[src/rtl/exec_pipe.sv]
// exec_pipe: two-stage (EX, WB) integer execute pipeline with a NREG x WIDTH register file.
// Define EXEC_FWD_EN for operand bypassing; without it, RAW hazards stall issue.
module exec_pipe #(
  parameter int WIDTH = 32,
  parameter int NREG  = 32
) (
  input  logic                     CLK,
  input  logic                     RST,
  input  logic                     in_valid,
  output logic                     in_ready,
  input  logic [3:0]               alu_ctr,
  input  logic [$clog2(NREG)-1:0]  rs,
  input  logic [$clog2(NREG)-1:0]  rt,
  input  logic [$clog2(NREG)-1:0]  rd,
  input  logic                     reg_dst,
  input  logic                     reg_write,
  input  logic                     alu_src,
  input  logic [WIDTH-1:0]         imm,
  output logic                     wb_valid,
  output logic [$clog2(NREG)-1:0]  wb_addr,
  output logic [WIDTH-1:0]         wb_data,
  output logic                     wb_v,
  output logic                     wb_zero,
  input  logic [$clog2(NREG)-1:0]  dbg_addr,
  output logic [WIDTH-1:0]         dbg_data
);
  localparam int AW = $clog2(NREG);

  localparam logic [3:0] OP_AND = 4'b0000;
  localparam logic [3:0] OP_OR  = 4'b0001;
  localparam logic [3:0] OP_ADD = 4'b0010;
  localparam logic [3:0] OP_SUB = 4'b0110;
  localparam logic [3:0] OP_SLT = 4'b0111;
  localparam logic [3:0] OP_NOR = 4'b1100;

  logic [WIDTH-1:0] rf_q [NREG];
  logic [WIDTH-1:0] rf_d [NREG];

  logic             ex_valid_q, ex_valid_d;
  logic             ex_rw_q,    ex_rw_d;
  logic [3:0]       ex_op_q,    ex_op_d;
  logic [WIDTH-1:0] ex_a_q,     ex_a_d;
  logic [WIDTH-1:0] ex_b_q,     ex_b_d;
  logic [AW-1:0]    ex_dst_q,   ex_dst_d;

  logic             wb_valid_q, wb_valid_d;
  logic [AW-1:0]    wb_addr_q,  wb_addr_d;
  logic [WIDTH-1:0] wb_data_q,  wb_data_d;
  logic             wb_v_q,     wb_v_d;
  logic             wb_zero_q,  wb_zero_d;

  logic [WIDTH-1:0] alu_res, sum, diff;
  logic             alu_v, alu_zero, alu_known;

  logic [WIDTH-1:0] rf_a, rf_b, op_a, op_rt, op_b;
  logic [AW-1:0]    dst;
  logic             hit_ex_a, hit_ex_b, hit_wb_a, hit_wb_b, accept;

  // Entry 0 is never written, so it stays zero from reset onward.
  assign rf_a     = rf_q[rs];
  assign rf_b     = rf_q[rt];
  assign dbg_data = rf_q[dbg_addr];

  always_comb begin
    sum       = ex_a_q + ex_b_q;
    diff      = ex_a_q - ex_b_q;
    alu_res   = '0;
    alu_v     = 1'b0;
    alu_known = 1'b1;
    case (ex_op_q)
      OP_AND: alu_res = ex_a_q & ex_b_q;
      OP_OR:  alu_res = ex_a_q | ex_b_q;
      OP_ADD: begin
        alu_res = sum;
        alu_v   = (ex_a_q[WIDTH-1] == ex_b_q[WIDTH-1]) && (sum[WIDTH-1] != ex_a_q[WIDTH-1]);
      end
      OP_SUB: begin
        alu_res = diff;
        alu_v   = (ex_a_q[WIDTH-1] != ex_b_q[WIDTH-1]) && (diff[WIDTH-1] != ex_a_q[WIDTH-1]);
      end
      OP_SLT: alu_res = {{(WIDTH-1){1'b0}}, ($signed(ex_a_q) < $signed(ex_b_q))};
      OP_NOR: alu_res = ~(ex_a_q | ex_b_q);
      default: alu_known = 1'b0;
    endcase
    alu_zero = alu_known && (alu_res == '0);
  end

  // Producers with dest 0 never match, so r0 readers are never stalled or bypassed.
  assign hit_ex_a = ex_valid_q && ex_rw_q && (ex_dst_q != '0) && (ex_dst_q == rs);
  assign hit_ex_b = ex_valid_q && ex_rw_q && (ex_dst_q != '0) && (ex_dst_q == rt);
  assign hit_wb_a = wb_valid_q && (wb_addr_q != '0) && (wb_addr_q == rs);
  assign hit_wb_b = wb_valid_q && (wb_addr_q != '0) && (wb_addr_q == rt);

`ifdef EXEC_FWD_EN
  always_comb begin
    op_a  = hit_ex_a ? alu_res : (hit_wb_a ? wb_data_q : rf_a);
    op_rt = hit_ex_b ? alu_res : (hit_wb_b ? wb_data_q : rf_b);
  end
  assign in_ready = !RST;
`else
  assign op_a  = rf_a;
  assign op_rt = rf_b;
  assign in_ready = !RST && !(in_valid &&
                    (hit_ex_a || hit_wb_a || (!alu_src && (hit_ex_b || hit_wb_b))));
`endif

  assign op_b   = alu_src ? imm : op_rt;
  assign dst    = reg_dst ? rd : rt;
  assign accept = in_valid && in_ready;

  always_comb begin
    ex_valid_d = accept;
    ex_rw_d    = ex_rw_q;
    ex_op_d    = ex_op_q;
    ex_a_d     = ex_a_q;
    ex_b_d     = ex_b_q;
    ex_dst_d   = ex_dst_q;
    if (accept) begin
      ex_rw_d  = reg_write;
      ex_op_d  = alu_ctr;
      ex_a_d   = op_a;
      ex_b_d   = op_b;
      ex_dst_d = dst;
    end
    wb_valid_d = ex_valid_q && ex_rw_q;
    wb_addr_d  = ex_valid_q ? ex_dst_q : '0;
    wb_data_d  = ex_valid_q ? alu_res : '0;
    wb_v_d     = ex_valid_q && alu_v;
    wb_zero_d  = ex_valid_q && alu_zero;
    rf_d = rf_q;
    if (wb_valid_q && (wb_addr_q != '0)) rf_d[wb_addr_q] = wb_data_q;
  end

  always_ff @(posedge CLK or posedge RST) begin
    if (RST) begin
      for (int i = 0; i < NREG; i++) rf_q[i] <= '0;
      ex_valid_q <= 1'b0;
      ex_rw_q    <= 1'b0;
      ex_op_q    <= '0;
      ex_a_q     <= '0;
      ex_b_q     <= '0;
      ex_dst_q   <= '0;
      wb_valid_q <= 1'b0;
      wb_addr_q  <= '0;
      wb_data_q  <= '0;
      wb_v_q     <= 1'b0;
      wb_zero_q  <= 1'b0;
    end else begin
      rf_q       <= rf_d;
      ex_valid_q <= ex_valid_d;
      ex_rw_q    <= ex_rw_d;
      ex_op_q    <= ex_op_d;
      ex_a_q     <= ex_a_d;
      ex_b_q     <= ex_b_d;
      ex_dst_q   <= ex_dst_d;
      wb_valid_q <= wb_valid_d;
      wb_addr_q  <= wb_addr_d;
      wb_data_q  <= wb_data_d;
      wb_v_q     <= wb_v_d;
      wb_zero_q  <= wb_zero_d;
    end
  end

  assign wb_valid = wb_valid_q;
  assign wb_addr  = wb_addr_q;
  assign wb_data  = wb_data_q;
  assign wb_v     = wb_v_q;
  assign wb_zero  = wb_zero_q;

endmodule

[config.mk]
export PLATFORM = ihp-sg13g2
export DESIGN_NAME = exec_pipe
export DESIGN_NICKNAME = d
export VERILOG_FILES = /design/src/rtl/exec_pipe.sv
export SDC_FILE = /design/constraint.sdc
export NUM_CORES = 2
export LEC_CHECK = 0
export CORE_MARGIN = 35
export CORE_UTILIZATION = 45
export CTS_BUF_LIST = sg13g2_buf_8 sg13g2_buf_16
export DETAILED_ROUTE_END_ITERATION = 12
export DONT_BUFFER_PORTS = 1
export PLACE_DENSITY = 0.72
export SYNTH_ARGS = -nofsm -noshare
export SYNTH_HDL_FRONTEND = slang
export SYNTH_SLANG_ARGS = --single-unit
[constraint.sdc]
create_clock -name CLK -period 25.8 [get_ports CLK]
set_input_delay 5.16 -clock CLK [delete_from_list [all_inputs] [get_ports CLK]]
set_output_delay 5.16 -clock CLK [all_outputs]
set_load 0.01 [all_outputs]
# Yosys cells after proc, flatten, opt, wreduce, memory -nomap -nowiden
# Cells that the tools add are included.
classes:
  n_mux: 19
  reduce_logical: 28
  order_cmp: 6
  n_eq_ne: 13
  n_addsub: 2
  n_bitwise: 7
op_table:
  columns: ["cell", "count"]
  rows:
  - ["bitwise mux 1024 bit", 1]
  - ["binary-select mux 32 bit (select 5 bit)", 3]
  - ["2-to-1 mux 32 bit", 9]
  - ["case mux 32 bit (6 select lines)", 1]
  - ["demux 32 bit (select 5 bit)", 1]
  - ["adder 32 bit", 1]
  - ["bitwise AND 32 bit", 1]
  - ["logical NOT 32 bit", 1]
  - ["less-than comparator 32 bit", 1]
  - ["NOT 32 bit", 1]
  - ["OR 32 bit", 1]
  - ["subtractor 32 bit", 1]
  - ["greater-or-equal comparator 6 bit (second input constant)", 4]
  - ["NOT 5 -> 6 bit", 4]
  - ["equality test 5 bit", 4]
  - ["logical AND 1 bit", 17]
  - ["2-to-1 mux 5 bit", 2]
  - ["nonzero test 5 bit", 2]
  - ["equality test 4 x 3 -> 1 bit (second input constant)", 2]
  - ["less-than comparator 6 x 1 -> 1 bit (second input constant)", 1]
  - ["OR reduction 6 bit", 1]
  - ["equality test 4 x 1 -> 1 bit (second input constant)", 1]
  - ["equality test 4 x 2 -> 1 bit (second input constant)", 1]
  - ["equality test 4 bit (second input constant)", 1]
  - ["7 further kinds", 13]
word_totals:
  word_cells: 118
  register_bits: 1139

# Longest topological paths before layout
depth:
  word_depth: 10
  mapped_depth: 24
  depth_no_buf: 14

# Worst setup path after synthesis
# Ideal clock, no wire load.
synth_path:
  path_kind: "input port to output port"
  startpoint: "input port dbg_addr[0]"
  endpoint: "output port dbg_data[14]"
  n_path_buf: 3
  arrival_ps: 6576
  slack_ps: 14064
  t_required_ps: 20640
  cell_stages: 6
  path_cell_list: "buf_1 -> buf_1 -> buf_1 -> mux4_1 -> mux4_1 -> mux2_1"
synth_between:
  elab_chain_len: 4
synth_rtl:
  columns: ["item", "line_no", "source"]
  rows:
  - ["start, declared", "24", "input logic [$clog2(NREG)-1:0] dbg_addr,"]
  - ["NOT 5 -> 6 bit (implied by the code)", "62", "assign dbg_data = rf_q[dbg_addr];"]
  - ["binary-select mux 32 bit (select 5 bit)", "62", null]
  - ["2-to-1 mux 32 bit (implied by the code) (2 in series)", "62", null]
  - ["end, declared", "25", "output logic [WIDTH-1:0] dbg_data"]
# Every way passes these cells. The select of a mux whose other input is x is not followed.

# Worst setup path in the final report
layout_path:
  startpoint: "input port dbg_addr[2]"
  endpoint: "output port dbg_data[3]"
# Same word-level chain as after synthesis.

==> out/qor.tcl <==
set qor(nFillCells) 15800
set qor(power.ir.vdd_worst_mv) 0.483
set qor(floorplan.tapcells) 0
set qor(final.setup.tns_ps) 0
set qor(worst_slew_margin_rel) 0.451
set qor(layout.cells.most_common) {sg13g2_mux2_1}
set qor(cpMaxStageDelayCell) {sg13g2_buf_1}
set qor(h-tree-depth) 5
set qor(vias) 48200
set qor(cts_made_buffers) 188
set qor(setup_viol) 0
set qor(run_status) {finished with violations}
set qor(fmax_ghz) 0.0760
set qor(syn-instance-count) 6385
set qor(layout_min_cycle_time_ps) 13160
set qor(worst_r2r_endpoint) {rf_q[677]}
set qor(static-leakage-power_nw) 11000
set qor(drt_wl_total_mm) 313
set qor(worst_setup_hold_path_clk_slew_ps) 20
set qor(fin_area_mm2) 0.135
set qor(post_drt_wl_per_cell_um) 57.4
set qor(detail-route-antenna-nets) 0
set qor(critical_path_required_ps) 20640
set qor(yosys_warnings) 1
set qor(tritoncts) {done}
set qor(max_fanout_violation_count) 3
set qor(max_cap_viol_count) 1
set qor(i_o_pin_count) 135
set qor(dieArea_mm2) 0.381
set qor(detailed_place_hpwl_mm) 205
set qor(critical_path_s_top_delay_family) {buffers and inverters}
set qor(hold_violations) 0
set qor(hold-path-endpoint) {wb_valid}
set qor(rsz0062_at_grt) {false}
set qor(grt_pass1_wl_mm) 442
set qor(drt_first_pass_iters) 5
set qor(post_cts.resized_instances) 0
set qor(vias_in_the_first_global_route) 48600
set qor(report.power.total_mw) 4.50
set qor(crit_path_frequent_cell) {sg13g2_buf_1}
set qor(drt_iter0_drc) 3303
set qor(critPathArrivalTime_ps) 8000
set qor(synthesis.area_per_instance_um2) 21.1
set qor(violations_in_the_final_reports) {capacitance limit, fanout limit}
set qor(antenna_cells_inserted) 0
set qor(setup.worst_path.class) {primary input to primary output}
set qor(crit_chain) {buf_8 -> buf_1 -> buf_1 -> buf_1 -> buf_1 -> buf_1 -> buf_1 -> buf_1 -> mux4_1 -> mux4_1 -> mux2_1}
set qor(hold_slack_ps) 306
set qor(synth-seq-area-share) 0.403
set qor(grt_max_degree) 262
set qor(gp_congestion) 0.512
set qor(core_mm2) 0.296
set qor(vias_per_cell) 8.84
set qor(drive_above_1_share) 0.0391
set qor(worstHoldPathCells) 1
set qor(pwr_density_cell_mw_per_mm2) 33.3
set qor(reg2reg_slack_ps) 21730
set qor(synth.ff_latch_count) 1107
set qor(antenna_found_initial) 0
set qor(skew_ps) 12.8
set qor(cp-start-kind) {primary input}
set qor(cts-root-to-sink-buffers) 4
set qor(layout-area-overhead-vs-synth_pct) 0.359
set qor(floorplan.die.height_um) 617
set qor(critical_path.max_stage_delay_ps) 370
set qor(drc_errors) 0
set qor(die_w_um) 617
set qor(cts_hold_buf) 0
set qor(clockRootBuffer) {sg13g2_buf_16}
set qor(post_synthesis_net_count) 6447
set qor(dominantRegCellSynth) {sg13g2_dfrbpq_1}
set qor(numPortBuffers) 0
set qor(post_cts.repair.setup_buffers) 0
set qor(timing.hold.worst.start) {ex_rw_q}
set qor(floorplan.rows) 143
set qor(worst_hold_path_type) {register to register}
set qor(dpl-instance-area_mm2) 0.126
set qor(grt_usage) 0.102
set qor(endpoint_kind) {primary output}
set qor(timing.critical_path.fanout_max) 8
set qor(worstReg2RegStart) {wb_addr[1]}
set qor(reg2reg_depth) 7
set qor(mappedNetlistArea_mm2) 0.135
set qor(synth.lib_cells_used.distinct) 37
set qor(final-max-slew-violation-count) 0
set qor(crit_path_buffers_inverters) 8
set qor(grt_overflow_total) 0
set qor(mostFrequentLayoutCells) {1200 x sg13g2_mux2_1, 1107 x sg13g2_dfrbpq_1, 829 x sg13g2_mux4_1}
set qor(clkSinkCount) 1107
set qor(timing.final.crit_share) 0.510
set qor(starting_density_of_the_core) 0.455
set qor(tightest_slew_ps) 1380
set qor(finish.net_count) 5506
set qor(worstSkewPairLatency_ps) 430
per-layer routing:
metal,wire (um),track usage
Metal2,145000,0.225
Metal3,155000,0.183
Metal4,12200,0.00296
Metal5,720,0.000238
synth_stat cells, types with 4 or more instances:
cell / count / area (um^2)
sg13g2_nor3_1: 46 / 417
sg13g2_a22oi_1: 122 / 1320
sg13g2_nand2b_1: 91 / 826
sg13g2_inv_1: 127 / 691
sg13g2_and3_1: 6 / 76.2
sg13g2_xor2_1: 27 / 392
sg13g2_a221oi_1: 58 / 842
sg13g2_nand4_1: 17 / 185
sg13g2_o21ai_1: 203 / 1840
sg13g2_or3_1: 8 / 102
sg13g2_or2_1: 21 / 191
sg13g2_nand2_1: 151 / 1100
sg13g2_buf_8: 6 / 142
sg13g2_buf_2: 42 / 381
sg13g2_nand3b_1: 9 / 114
sg13g2_buf_1: 1648 / 12000
sg13g2_xnor2_1: 37 / 537
sg13g2_and2_1: 48 / 435
sg13g2_nand3_1: 45 / 408
sg13g2_buf_4: 30 / 435
sg13g2_nor2b_1: 69 / 626
sg13g2_mux2_1: 1200 / 21800
sg13g2_or4_1: 8 / 116
sg13g2_nor4_1: 10 / 109
sg13g2_a21oi_1: 169 / 1530
sg13g2_and4_1: 7 / 102
sg13g2_dfrbpq_1: 1107 / 54200
sg13g2_nor2_2: 4 / 43.5
sg13g2_a21o_1: 46 / 584
sg13g2_nor2_1: 187 / 1360
sg13g2_mux4_1: 829 / 31600
worst max path at each step:
stage | endpoint | depth (start not counted) | from | slack, ps
4_1_cts | dbg_data[9] | 7 | dbg_addr[0] | 12270
6_report | dbg_data[3] | 11 | dbg_addr[2] | 12640
3_5_place_dp | dbg_data[9] | 7 | dbg_addr[0] | 12250
2_1_floorplan | ex_a_q[0] | 1 | RST | 1900
3_3_place_gp | dbg_data[9] | 7 | dbg_addr[0] | 12330
5_1_grt | dbg_data[9] | 7 | dbg_addr[0] | 12240
where the power goes:
group	total [mW]	internal, mW	switching [mW]
combinational	0.393	0.228	0.164
clock	1.70	1.13	0.560
sequential	2.41	2.37	0.0354
per-stage QoR:
| step | std cells | worst slack, ps | util |
|---|---|---|---|
| 6_report | 5454 | 12640 | 0.457 |
| 5_1_grt | 5454 | 12240 | 0.457 |
| 4_1_cts | 5452 | 12270 | 0.457 |
| 3_5_place_dp | 5252 | 12250 | 0.426 |
| 3_3_place_gp | 5252 | 12330 | 0.426 |
| 2_1_floorplan | 6385 | 1900 | - |
worst register-to-register path, stage by stage (launching register included):
cell and delay (ps):
sg13g2_dfrbpq_1 340, sg13g2_nand3b_1 400, sg13g2_nor2_1 970, sg13g2_buf_1 510, sg13g2_buf_1 480, sg13g2_buf_1 500
sg13g2_buf_1 500, sg13g2_mux2_1 260
state kept, by name, summed over array words and instances, names as in the netlist:
name / flops
wb_v: 1
ex_a_q: 32
wb_valid: 1
ex_op_q: 4
wb_zero: 1
wb_addr: 5
ex_valid_q: 1
wb_data: 32
ex_rw_q: 1
ex_dst_q: 5
rf_q: 992
ex_b_q: 32
area by class of cell:
class / instances / area (um^2) / share of cell area
clock buffers: 200 / 9070 / 0.0672
inverters: 127 / 691 / 0.00512
multi-input cells: 3424 / 66700 / 0.494
flip-flops and latches: 1107 / 54200 / 0.401
repair buffers: 596 / 4370 / 0.0324
kinds of logic (layout without fill, tap and decap cells):
family / after synthesis / in the layout / share of synthesized area
and+or+nand+nor: 732 / 732 / 0.0467
DFF: 1107 / 1107 / 0.403
muxes: 2029 / 2029 / 0.396
xor gates and xnor gates: 64 / 64 / 0.00690
AOI/OAI and AO/OA: 599 / 599 / 0.0456
buffers and inverters: 1854 / 923 / 0.101
Power figures use the tool's default switching activity.
